Note: the PDK is modified. The flow below ran on IHP SG13G2 with a modified .lib file, in which the cells' delays, pin capacitances and power were randomly rescaled. The results are therefore not those of the original IHP SG13G2. The other PDK files (.lef, .gds, wire RC) are unchanged.

==> config.mk <==
export PLATFORM = ihp-sg13g2
export DESIGN_NAME = led_strip_top
export DESIGN_NICKNAME = d
export VERILOG_FILES = /design/src/rtl/led_strip_top.sv
export SDC_FILE = /design/constraint.sdc
export NUM_CORES = 1
export LEC_CHECK = 0
export BUFFER_PORTS_ARGS = -buffer_cell sg13g2_buf_2
export CORE_UTILIZATION = 60
export DETAILED_ROUTE_END_ITERATION = 10
export GPL_TIMING_DRIVEN = 0
export LIB_FILES = /design/modified/sg13g2_stdcell_typ_1p20V_25C.lib
export PLACE_DENSITY = 0.84
export SYNTH_ARGS = -nofsm -noshare
export SYNTH_HDL_FRONTEND = slang
export SYNTH_SLANG_ARGS = --single-unit
==> constraint.sdc <==
create_clock -name CLK -period 1.3 [get_ports CLK]
set_input_delay 0.13 -clock CLK [delete_from_list [all_inputs] [get_ports CLK]]
set_output_delay 0.13 -clock CLK [all_outputs]
set_load 0.02 [all_outputs]
==> src/rtl/led_strip_top.sv <==
// led_strip_top: drives a WS2812-style LED strip on PIN_1 with an animated
// green/red gradient. Each frame is a low latch gap followed by NUM_LEDS
// 24-bit GRB pixel words, one NRZ-encoded bit every BIT_CYCLES clocks. LED
// mirrors transmit activity, and USBPU keeps the USB pull-up disabled.
module led_strip_top #(
   parameter int NUM_LEDS     = 8,
   parameter int BIT_CYCLES   = 20,
   parameter int T0H_CYCLES   = 6,
   parameter int T1H_CYCLES   = 13,
   parameter int RESET_CYCLES = 1000
) (
   input  logic CLK,
   input  logic RESET_N,
   output logic LED,
   output logic PIN_1,
   output logic USBPU
);

   localparam int CW = (BIT_CYCLES > 1) ? $clog2(BIT_CYCLES) : 1;
   localparam int LW = (RESET_CYCLES > 1) ? $clog2(RESET_CYCLES) : 1;

   typedef enum logic {LATCH = 1'b0, SEND = 1'b1} state_t;

   state_t          state;
   state_t          state_nxt;
   logic [LW-1:0]   latch_cnt;
   logic [CW-1:0]   cyc_cnt;
   logic [4:0]      bit_idx;
   logic [7:0]      pix_idx;
   logic [7:0]      frame;

   logic [7:0]      green;
   logic [23:0]     pixel_word;
   logic            cur_bit;
   logic            latch_done;
   logic            bit_last;
   logic            word_last;
   logic            frame_last;
   logic            pin_nxt;

   assign USBPU = 1'b0;

   // Pattern for the pixel being sent and the end-of-bit/word/frame strobes.
   always_comb begin
      // NOTE: every signal gets a default first so no latch can be inferred.
      green      = frame + {pix_idx[2:0], 5'b0_0000};
      pixel_word = {green, ~green, 8'h10};
      cur_bit    = pixel_word[5'd23 - bit_idx];
      latch_done = (latch_cnt == LW'(RESET_CYCLES - 1));
      bit_last   = (cyc_cnt == CW'(BIT_CYCLES - 1));
      word_last  = bit_last && (bit_idx == 5'd23);
      frame_last = word_last && (pix_idx == 8'(NUM_LEDS - 1));
      pin_nxt    = (state == SEND) &&
                   (cyc_cnt < (cur_bit ? CW'(T1H_CYCLES) : CW'(T0H_CYCLES)));
   end

   // Next-state logic: latch gap, then one full frame of pixels.
   always_comb begin
      state_nxt = state;
      case (state)
         LATCH:   if (latch_done) state_nxt = SEND;
         SEND:    if (frame_last) state_nxt = LATCH;
         default: state_nxt = LATCH;
      endcase
   end

   // State register.
   always_ff @(posedge CLK or negedge RESET_N) begin
      // NOTE: non-blocking assignments so every register samples pre-edge values.
      if (!RESET_N) state <= LATCH;
      else          state <= state_nxt;
   end

   // Latch, bit-period, bit, pixel and frame counters.
   always_ff @(posedge CLK or negedge RESET_N) begin
      if (!RESET_N) begin
         latch_cnt <= '0;
         cyc_cnt   <= '0;
         bit_idx   <= '0;
         pix_idx   <= '0;
         frame     <= '0;
      end else if (state == LATCH) begin
         latch_cnt <= latch_done ? '0 : latch_cnt + LW'(1);
      end else begin
         latch_cnt <= '0;
         cyc_cnt   <= bit_last ? '0 : cyc_cnt + CW'(1);
         if (bit_last)   bit_idx <= (bit_idx == 5'd23) ? 5'd0 : bit_idx + 5'd1;
         if (word_last)  pix_idx <= frame_last ? 8'd0 : pix_idx + 8'd1;
         if (frame_last) frame   <= frame + 8'd1;
      end
   end

   // Registered outputs so the strip and indicator see glitch-free levels.
   always_ff @(posedge CLK or negedge RESET_N) begin
      if (!RESET_N) begin
         PIN_1 <= 1'b0;
         LED   <= 1'b0;
      end else begin
         PIN_1 <= pin_nxt;
         LED   <= (state == SEND);
      end
   end

endmodule

==> ihp-sg13g2_excerpts/config.mk <==
# From ihp-sg13g2/config.mk (excerpt)
# A value set with ?= is a default, which the design's own settings replace.
export DONT_USE_CELLS += \
sg13g2_lgcp_1 \
sg13g2_sighold \
sg13g2_slgcp_1 \
sg13g2_dfrbp_2
export IO_PLACER_V ?= Metal2
export IO_PLACER_H ?= Metal3
export CORE_MARGIN ?= 17.5
export PLACE_DENSITY ?= 0.65
export MIN_ROUTING_LAYER    ?= Metal2
export MAX_ROUTING_LAYER    ?= Metal5
==> ihp-sg13g2_excerpts/tech.lef <==
# From ihp-sg13g2/lef/sg13g2_tech.lef (excerpt)
LAYER Metal1
  TYPE ROUTING ;
  DIRECTION HORIZONTAL ;
  PITCH 0.42 ;
  WIDTH 0.16 ;
END Metal1
LAYER Metal2
  TYPE ROUTING ;
  DIRECTION VERTICAL ;
  PITCH 0.48 ;
  WIDTH 0.20 ;
END Metal2
LAYER Metal3
  TYPE ROUTING ;
  DIRECTION HORIZONTAL ;
  PITCH 0.42 ;
  WIDTH 0.20 ;
END Metal3
LAYER Metal4
  TYPE ROUTING ;
  DIRECTION VERTICAL ;
  PITCH 0.48 ;
  WIDTH 0.20 ;
END Metal4
LAYER Metal5
  TYPE ROUTING ;
  DIRECTION HORIZONTAL ;
  PITCH 0.42 ;
  WIDTH 0.20 ;
END Metal5
# From ihp-sg13g2/lef/sg13g2_stdcell.lef (excerpt)
SITE CoreSite
  CLASS CORE ;
  SIZE 0.48 BY 3.78 ;
END CoreSite
==> ihp-sg13g2_excerpts/setRC.tcl <==
# From ihp-sg13g2/setRC.tcl (excerpt)
# Resistance in kohm and capacitance in pF, per um of wire. Final timing uses extracted values instead.
set_layer_rc -layer Metal2 -resistance 2.53519E-03 -capacitance 1.69121E-04
set_layer_rc -layer Metal3 -resistance 1.54329E-03 -capacitance 1.82832E-04
set_layer_rc -layer Metal4 -resistance 6.31424E-04 -capacitance 1.66454E-04
set_layer_rc -layer Metal5 -resistance 6.84051E-04 -capacitance 8.57431E-05
set_wire_rc -signal -resistance 2.07259E-03 -capacitance 1.73072E-04
set_wire_rc -clock -resistance 2.48603E-03 -capacitance 1.44812E-04
==> ihp-sg13g2_excerpts/modified/cells.lib <==
/* modified .lib (not the original values) */
/* An excerpt, not the whole library; the values are the modified ones that the flow read. It holds,
   for a selection of cell families, the type with the most instances after synthesis of the first
   run. Some cells of the worst setup path after synthesis of the first run are included. Delay
   tables are given for some arcs of that path, cut to the rows and columns near its slews and
   loads. Where several tables fit an arc's edges, the slowest sets its delay; tables that set no
   delay on this path are left out. Further tables are examples, with their first few index points
   only. Other cells, attributes and tables are omitted. */
/* /design/modified/sg13g2_stdcell_typ_1p20V_25C.lib (modified) */
library (sg13g2_stdcell_typ_1p20V_25C) {
  delay_model : table_lookup;
  capacitive_load_unit (1,pf);
  leakage_power_unit : "1pW";
  time_unit : "1ns";
  voltage_unit : "1V";
  input_threshold_pct_fall : 50;
  input_threshold_pct_rise : 50;
  nom_voltage : 1.2;
  output_threshold_pct_fall : 50;
  output_threshold_pct_rise : 50;
  slew_lower_threshold_pct_fall : 20;
  slew_lower_threshold_pct_rise : 20;
  slew_upper_threshold_pct_fall : 80;
  slew_upper_threshold_pct_rise : 80;
  power_lut_template (POWER_7x7ds1) {
    variable_1 : input_transition_time;
    variable_2 : total_output_net_capacitance;
  }
  lu_table_template (TIMING_DELAY_7x7ds1) {
    variable_1 : input_net_transition;
    variable_2 : total_output_net_capacitance;
  }
  power_lut_template (passive_POWER_7x1ds1) {
    variable_1 : input_transition_time;
  }
  cell (sg13g2_a21o_1) {
    area : 12.7008;
    cell_leakage_power : 118.722;
    pin (X) {
      direction : "output";
      function : "((A1*A2)+B1)";
      timing () {
        related_pin : "A1";
        timing_sense : positive_unate;
        timing_type : combinational;
        cell_rise (TIMING_DELAY_7x7ds1) {
          index_1 ("0.0186, 0.0966, 0.174");
          index_2 ("0.001, 0.0234");
          values ( \
            "0.0629996, 0.118139", \
            "0.0909815, 0.146218", \
            "0.110812, 0.166925" \
          );
        }
      }
    }
    pin (A1) {
      direction : "input";
      capacitance : 0.00339697;
    }
    pin (A2) {
      direction : "input";
      capacitance : 0.00350918;
    }
    pin (B1) {
      direction : "input";
      capacitance : 0.00328954;
    }
  }
  cell (sg13g2_and2_1) {
    area : 9.072;
    cell_leakage_power : 63.3006;
    pin (X) {
      direction : "output";
      function : "(A*B)";
    }
    pin (A) {
      direction : "input";
      capacitance : 0.00312735;
    }
    pin (B) {
      direction : "input";
      capacitance : 0.00311943;
    }
  }
  cell (sg13g2_and4_1) {
    area : 14.5152;
    pin (X) {
      direction : "output";
      function : "(A*B*C*D)";
      timing () {
        related_pin : "D";
        timing_sense : positive_unate;
        timing_type : combinational;
        cell_rise (TIMING_DELAY_7x7ds1) {
          index_1 ("0.0186, 0.0966");
          index_2 ("0.001, 0.0234");
          values ( \
            "0.142462, 0.226965", \
            "0.170971, 0.255865" \
          );
        }
      }
    }
    pin (A) {
      direction : "input";
      capacitance : 0.00291482;
    }
    pin (B) {
      direction : "input";
      capacitance : 0.00306982;
    }
    pin (C) {
      direction : "input";
      capacitance : 0.00306416;
    }
    pin (D) {
      direction : "input";
      capacitance : 0.00307395;
    }
  }
  cell (sg13g2_buf_8) {
    area : 23.5872;
    cell_leakage_power : 325.564;
    pin (X) {
      direction : "output";
      function : "A";
      timing () {
        related_pin : "A";
        timing_sense : positive_unate;
        timing_type : combinational;
        cell_rise (TIMING_DELAY_7x7ds1) {
          index_1 ("0.0186, 0.0966");
          index_2 ("0.001, 0.1872, 0.312");
          values ( \
            "0.0558704, 0.128711, 0.172578", \
            "0.0936785, 0.167695, 0.211413" \
          );
        }
      }
    }
    pin (A) {
      direction : "input";
      capacitance : 0.0093367;
    }
  }
  cell (sg13g2_dfrbpq_1) {
    area : 48.9888;
    cell_leakage_power : 265.468;
    pin (Q) {
      direction : "output";
      function : "IQ";
      timing () {
        related_pin : "CLK";
        timing_sense : non_unate;
        timing_type : rising_edge;
        cell_rise (TIMING_DELAY_7x7ds1) {
          index_1 ("0.0186, 0.0966, 0.174");
          index_2 ("0.001, 0.0234, 0.039");
          values ( \
            "0.162564, 0.230418, 0.275467", \
            "0.201638, 0.27009, 0.315259", \
            "0.228334, 0.29666, 0.341818" \
          );
        }
      }
    }
    pin (CLK) {
      direction : "input";
      capacitance : 0.00276968;
      internal_power () {
        rise_power (passive_POWER_7x1ds1) {
          index_1 ("0.0186, 0.0966, 0.174");
          values ( \
            "0.0176749, 0.0170568, 0.017099" \
          );
        }
      }
    }
    pin (D) {
      direction : "input";
      capacitance : 0.00141962;
    }
    pin (RESET_B) {
      direction : "input";
      capacitance : 0.00508666;
    }
    ff (IQ,IQN) {
      clear : "RESET_B'";
      clocked_on : "CLK";
      next_state : "D";
    }
  }
  cell (sg13g2_inv_1) {
    area : 5.4432;
    cell_leakage_power : 33.3917;
    pin (Y) {
      direction : "output";
      function : "!(A)";
      timing () {
        related_pin : "A";
        timing_sense : negative_unate;
        timing_type : combinational;
        cell_rise (TIMING_DELAY_7x7ds1) {
          index_1 ("0.0186, 0.0966, 0.174");
          index_2 ("0.001, 0.0234");
          values ( \
            "0.0222099, 0.0916887", \
            "0.0430201, 0.137569", \
            "0.053416, 0.173912" \
          );
        }
      }
    }
    pin (A) {
      direction : "input";
      capacitance : 0.0026954;
    }
  }
  cell (sg13g2_mux2_1) {
    area : 18.144;
    cell_leakage_power : 130.56;
    pin (X) {
      direction : "output";
      function : "(!S*A0)+(S*A1)";
      timing () {
        related_pin : "A0";
        timing_sense : positive_unate;
        timing_type : combinational;
        cell_rise (TIMING_DELAY_7x7ds1) {
          index_1 ("0.0186, 0.0966, 0.174");
          index_2 ("0.001, 0.0234");
          values ( \
            "0.0505456, 0.0957274", \
            "0.0732667, 0.118661", \
            "0.0887282, 0.134694" \
          );
        }
      }
    }
    pin (A0) {
      direction : "input";
      capacitance : 0.00325324;
    }
    pin (A1) {
      direction : "input";
      capacitance : 0.00337499;
    }
    pin (S) {
      direction : "input";
      capacitance : 0.00590886;
    }
  }
  cell (sg13g2_nand2_1) {
    area : 7.2576;
    cell_leakage_power : 44.6851;
    pin (Y) {
      direction : "output";
      function : "!(A*B)";
      internal_power () {
        related_pin : "B";
        rise_power (POWER_7x7ds1) {
          index_1 ("0.0186, 0.0966");
          index_2 ("0.001, 0.0234, 0.039");
          values ( \
            "0.0022826, 0.00245524, 0.00242636", \
            "0.00210409, 0.00229595, 0.00230203" \
          );
        }
      }
    }
    pin (A) {
      direction : "input";
      capacitance : 0.00285707;
    }
    pin (B) {
      direction : "input";
      capacitance : 0.00294834;
    }
  }
  cell (sg13g2_nand3_1) {
    area : 9.072;
    pin (Y) {
      direction : "output";
      function : "!(A*B*C)";
      timing () {
        related_pin : "C";
        timing_sense : negative_unate;
        timing_type : combinational;
        cell_fall (TIMING_DELAY_7x7ds1) {
          index_1 ("0.0966, 0.174");
          index_2 ("0.001, 0.0234, 0.039");
          values ( \
            "0.0754325, 0.203624, 0.288644", \
            "0.090899, 0.227667, 0.313806" \
          );
        }
      }
    }
    pin (A) {
      direction : "input";
      capacitance : 0.00285097;
    }
    pin (B) {
      direction : "input";
      capacitance : 0.0029794;
    }
    pin (C) {
      direction : "input";
      capacitance : 0.00294938;
    }
  }
  cell (sg13g2_nor2_1) {
    area : 7.2576;
    cell_leakage_power : 29.8525;
    pin (Y) {
      direction : "output";
      function : "!(A+B)";
    }
    pin (A) {
      direction : "input";
      capacitance : 0.00331434;
    }
    pin (B) {
      direction : "input";
      capacitance : 0.00318178;
    }
  }
  cell (sg13g2_nor3_2) {
    area : 16.3296;
    pin (Y) {
      direction : "output";
      function : "!(A+B+C)";
      timing () {
        related_pin : "B";
        timing_sense : negative_unate;
        timing_type : combinational;
        cell_rise (TIMING_DELAY_7x7ds1) {
          index_1 ("0.0966, 0.174, 0.3294");
          index_2 ("0.001, 0.0468, 0.078");
          values ( \
            "0.0919209, 0.307443, 0.449368", \
            "0.106919, 0.334415, 0.476612", \
            "0.125472, 0.385916, 0.531592" \
          );
        }
      }
    }
    pin (A) {
      direction : "input";
      capacitance : 0.00627806;
    }
    pin (B) {
      direction : "input";
      capacitance : 0.00626946;
    }
    pin (C) {
      direction : "input";
      capacitance : 0.00607332;
    }
  }
  cell (sg13g2_o21ai_1) {
    area : 9.072;
    cell_leakage_power : 64.5864;
    pin (Y) {
      direction : "output";
      function : "!((A1+A2)*B1)";
      timing () {
        related_pin : "A1";
        timing_sense : negative_unate;
        timing_type : combinational;
        cell_rise (TIMING_DELAY_7x7ds1) {
          index_1 ("0.0186, 0.0966, 0.174");
          index_2 ("0.001, 0.0234");
          values ( \
            "0.051468, 0.172193", \
            "0.0734182, 0.197145", \
            "0.0876907, 0.218499" \
          );
        }
      }
    }
    pin (A1) {
      direction : "input";
      capacitance : 0.00387728;
    }
    pin (A2) {
      direction : "input";
      capacitance : 0.00384169;
    }
    pin (B1) {
      direction : "input";
      capacitance : 0.00369107;
    }
  }
  cell (sg13g2_or3_1) {
    area : 12.7008;
    cell_leakage_power : 54.8653;
    pin (X) {
      direction : "output";
      function : "(A+B+C)";
      timing () {
        related_pin : "A";
        timing_sense : positive_unate;
        timing_type : combinational;
        cell_rise (TIMING_DELAY_7x7ds1) {
          index_1 ("0.0186, 0.0966");
          index_2 ("0.001, 0.0234");
          values ( \
            "0.0697209, 0.142773", \
            "0.113877, 0.187355" \
          );
        }
      }
    }
    pin (A) {
      direction : "input";
      capacitance : 0.00339844;
    }
    pin (B) {
      direction : "input";
      capacitance : 0.0033112;
    }
    pin (C) {
      direction : "input";
      capacitance : 0.00314803;
    }
  }
  cell (sg13g2_tielo) {
    area : 7.2576;
    cell_leakage_power : 21.4038;
    pin (L_LO) {
      direction : "output";
      function : "0";
    }
  }
  cell (sg13g2_xnor2_1) {
    area : 14.5152;
    cell_leakage_power : 144.128;
    pin (Y) {
      direction : "output";
      function : "!(A^B)";
      timing () {
        related_pin : "B";
        timing_sense : positive_unate;
        timing_type : combinational;
        when : "A";
        cell_fall (TIMING_DELAY_7x7ds1) {
          index_1 ("0.0186, 0.0966");
          index_2 ("0.001, 0.0234");
          values ( \
            "0.0568325, 0.12892", \
            "0.0821268, 0.156121" \
          );
        }
      }
      internal_power () {
        related_pin : "B";
        rise_power (POWER_7x7ds1) {
          index_1 ("0.0186, 0.0966");
          index_2 ("0.001, 0.0234");
          values ( \
            "0.0127275, 0.0126746", \
            "0.012188, 0.0124402" \
          );
        }
      }
    }
    pin (A) {
      direction : "input";
      capacitance : 0.00601532;
    }
    pin (B) {
      direction : "input";
      capacitance : 0.00544449;
    }
  }
}
The following results are with the modified .lib, not the original.
### Cells and area after synthesis of the first run, for the excerpt's cell types

Instances and area
* dfrbpq_1: count 39, area of all instances 1910.6 µm²
* xnor2_1: count 20, area of all instances 290.3 µm²
* nand2_1: count 17, area of all instances 123.4 µm²
* nor2_1: count 16, area of all instances 116.1 µm²
* nand3_1: count 10, area of all instances 90.7 µm²
* inv_1: count 9, area of all instances 49.0 µm²
* and2_1: count 7, area of all instances 63.5 µm²
* o21ai_1: count 6, area of all instances 54.4 µm²
* a21o_1: count 5, area of all instances 63.5 µm²
* mux2_1: count 3, area of all instances 54.4 µm²
* buf_8: count 2, area of all instances 47.2 µm²
* nor3_2: count 2, area of all instances 32.7 µm²
* and4_1: count 1, area of all instances 14.5 µm²
* or3_1: count 1, area of all instances 12.7 µm²
* tielo: count 1, area of all instances 7.3 µm²
* other types (14): count 51, area of all instances 577.0 µm²
* total: count 190, area of all instances 3507.2 µm²

### Worst setup path after synthesis of the first run, arc by arc

No wires, ideal clock.

* kind: reg2reg
* clock arrival at the launching flip-flop: 0.0000 ns

Arc by arc
* dfrbpq_1: pins CLK->Q, edge in and out rise->rise, input slew 0.0000 ns, fanout 6, load 0.0230 pF, arc delay 0.2197 ns, output arrival 0.2197 ns
* nor2b_2: pins B_N->Y, edge in and out rise->rise, input slew 0.1056 ns, fanout 2, load 0.0062 pF, arc delay 0.1391 ns, output arrival 0.3588 ns
* and4_1: pins D->X, edge in and out rise->rise, input slew 0.0603 ns, fanout 1, load 0.0095 pF, arc delay 0.1898 ns, output arrival 0.5486 ns
* buf_8: pins A->X, edge in and out rise->rise, input slew 0.0658 ns, fanout 7, load 0.0230 pF, arc delay 0.0875 ns, output arrival 0.6361 ns
* nand3_1: pins A->Y, edge in and out rise->fall, input slew 0.0271 ns, fanout 3, load 0.0148 pF, arc delay 0.1193 ns, output arrival 0.7554 ns
* nor3_2: pins B->Y, edge in and out fall->rise, input slew 0.1366 ns, fanout 3, load 0.0117 pF, arc delay 0.1516 ns, output arrival 0.9070 ns
* nand3_1: pins C->Y, edge in and out rise->fall, input slew 0.1229 ns, fanout 1, load 0.0054 pF, arc delay 0.1066 ns, output arrival 1.0135 ns
* xnor2_1: pins B->Y, edge in and out fall->fall, input slew 0.0755 ns, fanout 1, load 0.0014 pF, arc delay 0.0767 ns, output arrival 1.0902 ns

* arrival time: 1.0902 ns
* required time: 1.1751 ns
* path slack: 0.0849 ns

The following results are with the modified .lib, not the original.
==> results of run 1 <==
## sequential cells by signal, indices dropped and copies added (netlist names)
register / count
bit_idx: 5
latch_cnt: 10
pix_idx: 8
state: 1
frame: 8
cyc_cnt: 5
PIN_1: 1
LED: 1
## routing by layer
metal | GRT usage | vias to the layer above | routed length [um] | part of all wire
Metal1 | - | 750 | - | -
Metal2 | 0.167 | 639 | 3000 | 0.57
Metal3 | 0.0876 | 42 | 2040 | 0.39
Metal4 | 0.00156 | 0 | 215 | 0.041
Metal5 | 0 | - | 0 | 0
## cell usage after synthesis, types with 5 or more instances
library cell / number
o21ai_1: 6
nor2_1: 16
a21o_1: 5
xor2_1: 12
nand3_1: 10
nand2_1: 17
nor3_1: 9
and2_1: 7
inv_1: 9
dfrbpq_1: 39
nand4_1: 7
xnor2_1: 20
## metrics by stage
stage                     std cells  utilization  setup TNS, ns  power, uW  hold WS (ns)
after global routing            228        0.713        -0.0694       3300         0.190
final                           228        0.713              0       3240         0.193
after floorplan                 190            -              0       2600         0.210
after CTS                       218        0.697              0       3240         0.192
after detailed placement        202        0.661          -1.13       2630         0.225
after global placement          193        0.649        -0.0325       2620         0.222
## timing repair
item / CTS / global route
pin swaps: 5 / 8
gates resized for setup: 4 / 7
setup buffers: 6 / 11
setup endpoints to repair: 14 / 15
## cell families (layout without fill, tap and decap cells)
family / after synthesis / count (layout)
compound gates: 15 / 15
simple gates: 87 / 87
buf+inv: 13 / 51
mux: 3 / 3
flops: 39 / 39
other cells: 1 / 1
xor+xnor: 32 / 32
## area by class of cell
class / count / area share
buffer: 3 / 0.00981
clock buffer: 10 / 0.0360
inverter: 9 / 0.0126
multi-input combinational: 137 / 0.386
sequential: 39 / 0.494
tie: 1 / 0.00187
timing repair buffer: 29 / 0.0603
## where the power goes
group	switching (uW)	internal, uW	total, uW
combinational	18.0	6.15	24.1
sequential	0	2570	2570
clock	266	375	641
## worst max path at each step
stage | startpoint | to | cells after the start | slack, ns
after floorplan | cyc_cnt[1] | frame[7] | 7 | 0.08
after global placement | cyc_cnt[1] | frame[7] | 7 | -0.03
after detailed placement | bit_idx[0] | frame[7] | 8 | -0.23
after CTS | bit_idx[0] | frame[7] | 8 | 0.009
after global routing | cyc_cnt[4] | frame[7] | 7 | -0.04
final | cyc_cnt[4] | frame[7] | 7 | 0.03
==> out/metrics.cfg, run 1 <==
[layout]
nets = 231
syn2layout_area_growth_pct = 10.7
stdcell_area_um2 = 3880
fillers = 240
diodes = 0
final_cell_mix = dfrbpq_1 (35), buf_1 (26), xnor2_1 (20), nand2_1 (16), nor2_1 (15)
final_common_cell = dfrbpq_1
regArea_um2 = 1920
drive_above_1_share = 0.136
multi_input_area_um2 = 1500

[clock_network]
insertion_delay_ns = 0.23
postCtsHoldBufs = 0
cts.reportedPaths.clkPinSlew_ns = 0.05
cts_root_buf = buf_4
tritoncts = done
cts-htree-levels = 3
clock_sinks = 39
cts_made_buffers = 9
max-clock-path-buffers = 2

[floorplanning]
die_h_um = 111
coreArea_um2 = 5450
rows = 19
io_pins = 5
die_area_um2 = 12400
die_w_um = 111
tap_cells = 0
initial_utilization = 0.644

[sta]
timing.final.ws_setup_ns = 0.0342
slew_headroom = 0.906
hold_viol = 0
drv_slew = 0
max_freq_mhz = 790
drv_fanout = 0
period_share = 0.974
setup_viol = 0
fin_skew_ns = 0.00871
period_needed_ns = 1.27
worst_pin_slew_ns = 0.237
rsz0062_at_grt = true

[critical_path]
crit_arrival_ns = 1.37
r2r-start = cyc_cnt[4]
worstPathCellList = nor2b_2 > and4_1 > buf_8 > nand3_1 > nor3_2 > nand3_1 > xnor2_1
worstSetupPathType = flop to flop
ff2ff_setup_slack_ns = 0.03
cp_data_required_time_ns = 1.40
endpoint_kind = flop
crit_slowest_cell = dfrbpq_2
crit_buf_inv = 1
critPathMaxStageDelay_ns = 0.22
worstPathMaxFanout = 6
crit_top_cell = nand3_1
path_delay_family = simple AND/OR/NAND/NOR gates
r2r-end = frame[7]
reg2reg_depth = 7
cp-start-kind = flop

[logic_synthesis]
yosysTopAreaCell = dfrbpq_1
yosysTopAreaCellShare = 0.545
synth_xor_area_frac = 0.132
synth_ff_type = dfrbpq_1
yosys_warnings = 1
ys_ff_latch = 39
avgSynthCellArea_um2 = 18.5
synth-simple-area-share = 0.227
ys_types = 29
synth_nets = 192
synthCells = 190
synth_mux_area_frac = 0.0155
seq_area_frac_synth = 0.545
synth-compound-area-share = 0.0471
synth_comb_area_leader = simple AND/OR/NAND/NOR gates
synthTopCellsByArea = dfrbpq_1 (54%), xnor2_1 (8.3%), xor2_1 (5.0%)
netlist_area_um2 = 3510

[grt]
grt_usage = 0.0614
overflow = 0
antenna_found_initial = 0
grt_max_degree = 9
grt_pass1_vias = 1423
grt_first_pass_wirelength_um = 8430

[place]
portBuffers = 3
placed_cell_area_um2 = 3600
pre_cts_ws_ns = -0.233
hpwlAfterDp_um = 3700
gp_congestion = 0.454

[drt]
postRouteWirelength_um = 5250
drtIter0Drc = 154
drt-vias-per-instance = 6.28
vias = 1431
avgRoutedWirePerCell_um = 23.0
drcViolationCount = 0
drtPass1Iterations = 4
ant_nets = 0

[outcome]
outcome = finished, final reports clean

[worst_hold_path]
hold_path.class = input port to async pin

[power_and_ir_drop]
ir_drop_uv = 7660
power_density_nw_per_um2 = 833
p_leak_uw = 0.0518

[flow_run]
drv_cap = 0

Power figures use the tool's default switching activity.
==> run 2, diff against run 1 <==
Settings changed: ABC_AREA from default to 1, CELL_PAD_IN_SITES_DETAIL_PLACEMENT from default to 1, CELL_PAD_IN_SITES_GLOBAL_PLACEMENT from default to 1, CORE_UTILIZATION 60 to 35, PLACE_DENSITY 0.84 to 0.64.
The following results are with the modified .lib, not the original.
==> run 2 against run 1 <==
Sequential power about the same. Cell area up 3.1%. Global-route usage down 1.4 points. Highest routed layer unchanged. Via count up 3.2%. Largest cell class unchanged. Critical endpoint is now pix_idx[6]. Setup slack better by 0.011 ns. Total power up 0.28%. Die area up 49%. Fmax up 0.86%.
==> out/metrics.cfg, run 2 <==
[floorplanning]
tap_cells = 0  ; unchanged
die_w_um = 136  ; +22%
die_area_um2 = 18500  ; +49%
io_pins = 5  ; unchanged
initial_utilization = 0.361  ; -0.283
rows = 26  ; +7
coreArea_um2 = 9860  ; +81%
die_h_um = 136  ; +22%

[logic_synthesis]
ys_ff_latch = 39  ; unchanged
synthTopCellsByCount = dfrbpq_1 (39), inv_1 (29), nand2_1 (24), nor2_1 (23), xnor2_1 (18)
yosysTopAreaCellShare = 0.537  ; -0.00805
ys_types = 31  ; +6.9%
synthCells = 213  ; +12%
synth_ff_type = dfrbpq_1
yosysTopAreaCell = dfrbpq_1
synth_nets = 215  ; +12%
seq_area_frac_synth = 0.537  ; -0.00805
yosys_warnings = 1  ; unchanged
netlist_area_um2 = 3560  ; +1.5%
avgSynthCellArea_um2 = 16.7  ; -9.5%
synthTopCellsByArea = dfrbpq_1 (54%), xnor2_1 (7.3%), nand2_1 (4.9%)
post-synth-top-count-cell = dfrbpq_1

[sta]
rsz0062_at_grt = true
drv_slew = 0  ; unchanged
timing.final.ws_setup_ns = 0.0450  ; +0.0108 ns
hold_viol = 0  ; unchanged
slew_headroom = 0.895  ; -0.0108
period_share = 0.965  ; -0.00832
max_freq_mhz = 797  ; +0.86%
setup_viol = 0  ; unchanged
worst_pin_slew_ns = 0.264  ; +0.0271 ns
drv_fanout = 0  ; unchanged
fin_skew_ns = 0.00458  ; -0.00413 ns
period_needed_ns = 1.25  ; -0.0108 ns

[grt]
antenna_found_initial = 0  ; unchanged
grt_max_degree = 9  ; unchanged
grt_first_pass_wirelength_um = 9530  ; +13%
overflow = 0  ; unchanged
grt_usage = 0.0478  ; -0.0137
grt_pass1_vias = 1564  ; +9.9%

[place]
gp_congestion = 0.445  ; -1.8%
portBuffers = 3  ; unchanged
placed_cell_area_um2 = 3640  ; +1.1%
hpwlAfterDp_um = 3940  ; +6.6%
pre_cts_ws_ns = -0.319  ; -0.0854 ns

[clock_network]
cts_made_buffers = 9  ; unchanged
cts.reportedPaths.clkPinSlew_ns = 0.04  ; about the same
clock_sinks = 39  ; unchanged
postCtsHoldBufs = 0  ; unchanged
cts-htree-levels = 3  ; unchanged
cts_root_buf = buf_4
max-clock-path-buffers = 2  ; unchanged
insertion_delay_ns = 0.23  ; about the same
tritoncts = done

[layout]
finalCoreUtilization = 0.406  ; -0.307
final_common_cell = buf_1
drive_above_1_share = 0.179  ; +0.0427
stdcell_area_um2 = 4000  ; +3.1%
nets = 266  ; +15%
final_cell_mix = buf_1 (38), dfrbpq_1 (32), inv_1 (27), nor2_1 (22), nand2_1 (21)
largest_register_ffs = 10  ; unchanged
syn2layout_area_growth_pct = 12.5
diodes = 0  ; unchanged
fillers = 706  ; +190%
top_register = latch_cnt
top_regs = latch_cnt: 10 flops, frame: 8 flops, pix_idx: 8 flops

[drt]
ant_nets = 0  ; unchanged
avgRoutedWirePerCell_um = 22.4  ; -2.9%
drtIter0Drc = 43  ; -72%
postRouteWirelength_um = 5880  ; +12%
drt-vias-per-instance = 5.62  ; -11%
vias = 1477  ; +3.2%
drcViolationCount = 0  ; unchanged
drtPass1Iterations = 4  ; unchanged

[critical_path]
worstPathMaxFanout = 6  ; unchanged
crit_start = state
r2r-end = pix_idx[6]
reg2reg_depth = 11  ; +4
cp-start-kind = flop
crit_arrival_ns = 1.37  ; about the same
endpoint_kind = flop
r2r-start = state
cp_data_required_time_ns = 1.41  ; about the same
worstSetupEndpoint = pix_idx[6]
ff2ff_setup_slack_ns = 0.05  ; about the same
worstSetupPathType = flop to flop

[worst_hold_path]
hold_path.class = flop to flop

[outcome]
outcome = finished, final reports clean

[power_and_ir_drop]
p_leak_uw = 0.140  ; +170%
ir_drop_uv = 5730  ; -25%
power_uw = 3250  ; +0.28%
power_density_nw_per_um2 = 810  ; -2.8%

[flow_run]
drv_cap = 0  ; unchanged

==> run 2: critical path, stage by stage (launching register included) <==
cell and delay [ns]:
dfrbpq_2 0.22, buf_8 0.09, inv_8 0.03, nor2_2 0.07, nand4_1 0.11, buf_4 0.12
nor2b_2 0.06, nand2_2 0.05, nor2b_2 0.07, and2_2 0.13, nand3_1 0.10, nor2b_1 0.10
==> run 2: timing repair <==
item | in CTS | in global routing
gates resized for setup | 8 | 8
pin swaps | 4 | 6
setup buffers | 16 | 16
setup endpoints to repair | 17 | 17
==> run 2: logic make-up after synthesis <==
group,Yosys count,share of synthesized area
simple gates,91,0.228
xor+xnor,24,0.0979
compound gates,24,0.0652
flops,39,0.537
other cells,1,0.00204
buf+inv,34,0.0703
==> run 2: cell type report <==
type / instances / area (um2) / share of cell area
buffer: 2 / 21.8 / 0.00544
clock buffer: 10 / 140 / 0.0349
inverter: 31 / 187 / 0.0467
multi-input combinational: 139 / 1410 / 0.351
sequential: 39 / 1920 / 0.480
tie: 1 / 7.26 / 0.00181
timing repair buffer: 41 / 319 / 0.0797
==> run 2: worst min-delay path by stage <==
stage | from | endpoint | slack, ns | cells after the start
floorplan | RESET_N | LED | 0.23 | 0
global route | state | LED | 0.26 | 0
finish | state | LED | 0.25 | 0
global placement | frame[1] | frame[1] | 0.27 | 1
CTS | state | LED | 0.25 | 0
detailed placement | state | LED | 0.27 | 0
==> run 2: through the flow <==
step / setup TNS, ns / instances / hold WS [ns]
detailed placement: -1.94 / 223 / 0.267
floorplan: 0 / 213 / 0.231
CTS: 0 / 248 / 0.253
global route: -0.131 / 263 / 0.260
finish: 0 / 263 / 0.251
global placement: -0.235 / 216 / 0.268
==> run 2: power by group <==
part / internal (uW) / total [uW] / switching (uW)
logic: 5.55 / 25.4 / 19.9
registers: 2570 / 2570 / 0
clock network: 375 / 649 / 273
==> run 2: routing by layer <==
metal / routed length, um / part of all wire / global-route usage / vias up
Metal4: 49 / 0.0083 / 0 / 0
Metal5: 0 / 0 / 0 / -
Metal1: - / - / - / 809
Metal3: 2430 / 0.41 / 0.0735 / 10
Metal2: 3400 / 0.58 / 0.123 / 658
==> run 3, diff against run 2 <==
Settings changed: CAP_MARGIN from default to 20.
Clock period 1.3 ns to 1.4 ns, I/O delays scaled along.
The following results are with the modified .lib, not the original.
==> run 3 against run 2 <==
Via count down 3.8%. First-iteration DRC count grew 56%. Worst hold slack worse by 0.00068 ns. Register-to-register slack improved by 0.07 ns. Largest power group unchanged. Cell area is 4.5% lower. Sequential share of layout area grew 2.1 points. Clock skew about the same. Total power is 7.1% lower. Critical path type unchanged. Critical endpoint is now frame[7]. Highest routed layer unchanged.
==> out/metrics.cfg, run 3 (same netlist as run 2, synthesis figures left out) <==
[outcome]
outcome = finished, final reports clean

[layout]
final_common_cell = dfrbpq_1
top_register = latch_cnt
final_cell_mix = dfrbpq_1 (36), inv_1 (28), nand2_1 (23), nor2_1 (23), xnor2_1 (18)
finalCoreUtilization = 0.388  ; -0.0182
top_regs = latch_cnt: 10 flops, frame: 8 flops, pix_idx: 8 flops
drive_above_1_share = 0.162  ; -0.0169
fillers = 704  ; -0.28%
largest_register_ffs = 10  ; unchanged
regArea_um2 = 1920  ; -0.38%
multi_input_area_um2 = 1400  ; -0.77%
stdcell_area_um2 = 3820  ; -4.5%
finalNonFillerCells = 241  ; -8.4%
nets = 244  ; -8.3%
diodes = 0  ; unchanged
syn2layout_area_growth_pct = 7.44

[drt]
vias = 1421  ; -3.8%
drcViolationCount = 0  ; unchanged
wl_metal2_um = 3110  ; -8.5%
drtPass1Iterations = 4  ; unchanged
metal3_length_um = 2370  ; -2.5%
ant_nets = 0  ; unchanged
avgRoutedWirePerCell_um = 23.0  ; +2.9%
drtIter0Drc = 67  ; +56%
postRouteWirelength_um = 5540  ; -5.7%
metal4_length_um = 62  ; +27%
drt-vias-per-instance = 5.90  ; +5.0%
top_layer = Metal4

[sta]
hold_viol = 0  ; unchanged
max_freq_mhz = 779  ; -2.3%
worst_pin_slew_ns = 0.255  ; -0.00857 ns
period_needed_ns = 1.28  ; +0.0291 ns
slew_headroom = 0.898  ; +0.00342
fin_skew_ns = 0.00460  ; +0.0000203 ns
setup_viol = 0  ; unchanged
drv_slew = 0  ; unchanged
period_share = 0.917  ; -0.0482
whs_ns = 0.250  ; -0.000675 ns
rsz0062_at_grt = false
drv_fanout = 0  ; unchanged
timing.final.ws_setup_ns = 0.116  ; +0.0709 ns

[clock_network]
clock_sinks = 39  ; unchanged
cts.reportedPaths.clkPinSlew_ns = 0.04  ; about the same
cts_made_buffers = 9  ; unchanged
max-clock-path-buffers = 2  ; unchanged
tritoncts = done
postCtsHoldBufs = 0  ; unchanged
insertion_delay_ns = 0.23  ; about the same
cts-htree-levels = 3  ; unchanged
cts_root_buf = buf_4

[grt]
grt_max_degree = 9  ; unchanged
grt_pass1_vias = 1529  ; -2.2%
grt_first_pass_wirelength_um = 9240  ; -3.1%
grt_usage = 0.0463  ; -0.00150
antenna_found_initial = 0  ; unchanged
overflow = 0  ; unchanged

[critical_path]
cp_data_required_time_ns = 1.51  ; +0.10 ns
worstPathCellList = nand2_2 > nor2_2 > inv_1 > nor2_2 > nand2_2 > nor3_2 > nand2b_2 > nor2_2 > inv_2 > nor2_2 > nand2_1 > xnor2_1
crit_buf_inv = 2  ; -1
worstPathMaxFanout = 5  ; -1
crit_arrival_ns = 1.40  ; +0.03 ns
crit_slowest_cell = dfrbpq_2
cp-start-kind = flop
endpoint_kind = flop
critPathMaxStageDelay_ns = 0.23  ; about the same
path_delay_family = simple AND/OR/NAND/NOR gates
crit_top_cell = nor2_2
worstSetupPathType = flop to flop

[place]
pre_cts_ws_ns = -0.219  ; +0.100 ns
placed_cell_area_um2 = 3640  ; unchanged
portBuffers = 3  ; unchanged
gp_congestion = 0.445  ; unchanged
dpl.cell_count = 223  ; unchanged
hpwlAfterDp_um = 3940  ; unchanged

[floorplanning]
initial_utilization = 0.361  ; unchanged
tap_cells = 0  ; unchanged
io_pins = 5  ; unchanged
die_h_um = 136  ; unchanged
coreArea_um2 = 9860  ; unchanged
die_w_um = 136  ; unchanged
die_area_um2 = 18500  ; unchanged
rows = 26  ; unchanged

[power_and_ir_drop]
power_density_nw_per_um2 = 788  ; -2.7%
p_leak_uw = 0.143  ; +2.8%
ir_drop_uv = 5550  ; -3.1%

[worst_hold_path]
hold_path.class = flop to flop

[flow_run]
drv_cap = 0  ; unchanged

==> run 3: routing by layer <==
layer / global-route usage / up-vias
Metal1: - / 768
Metal2: 0.119 / 645
Metal3: 0.0716 / 8
Metal4: 0 / 0
Metal5: 0 / -
==> run 3: worst reg2reg max path: stages, from the launching register on <==
cell and delay [ns]:
dfrbpq_2 0.23, nand2_2 0.09, nor2_2 0.06, inv_1 0.06, nor2_2 0.07, nand2_2 0.06
nor3_2 0.09, nand2b_2 0.07, nor2_2 0.15, inv_2 0.07, nor2_2 0.07, nand2_1 0.06
xnor2_1 0.07
==> run 3: worst paths after layout <==
kind	cells past startpoint	slack [ns]	startpoint	endpoint
min reg2reg	0	0.25	state	LED
max	12	0.12	bit_idx[0]	frame[7]
max in group asynchronous	3	0.78	RESET_N	frame[5]
min in group asynchronous	2	0.30	RESET_N	latch_cnt[9]
max reg2reg	12	0.12	bit_idx[0]	frame[7]
min	0	0.25	state	LED
==> run 3: metrics by stage <==
stage                     TNS, ns  total power [uW]
final                           0              3010
after global routing            0              3080
after CTS                       0              3030
after detailed placement   -0.898              2440
after global placement          0              2430
after floorplan                 0              2420
==> run 3: layout make-up <==
cell class,count,area share
plain buffers,2,0.00569
clock buffers,10,0.0365
inverters,31,0.0484
multi-input cells,139,0.365
flip-flops and latches,39,0.501
tie cells,1,0.00190
repair buffers,19,0.0417
==> run 3: power breakdown <==
part	switching (uW)	internal, uW
combinational	17.9	5.15
clock	256	349
sequential	0	2390
==> run 3: timing repair <==
action | CTS | global route
endpoints found under the setup margin | 7 | 11
gates resized for setup | 4 | 4
pin swaps | 1 | 3
setup buffers | 6 | 3
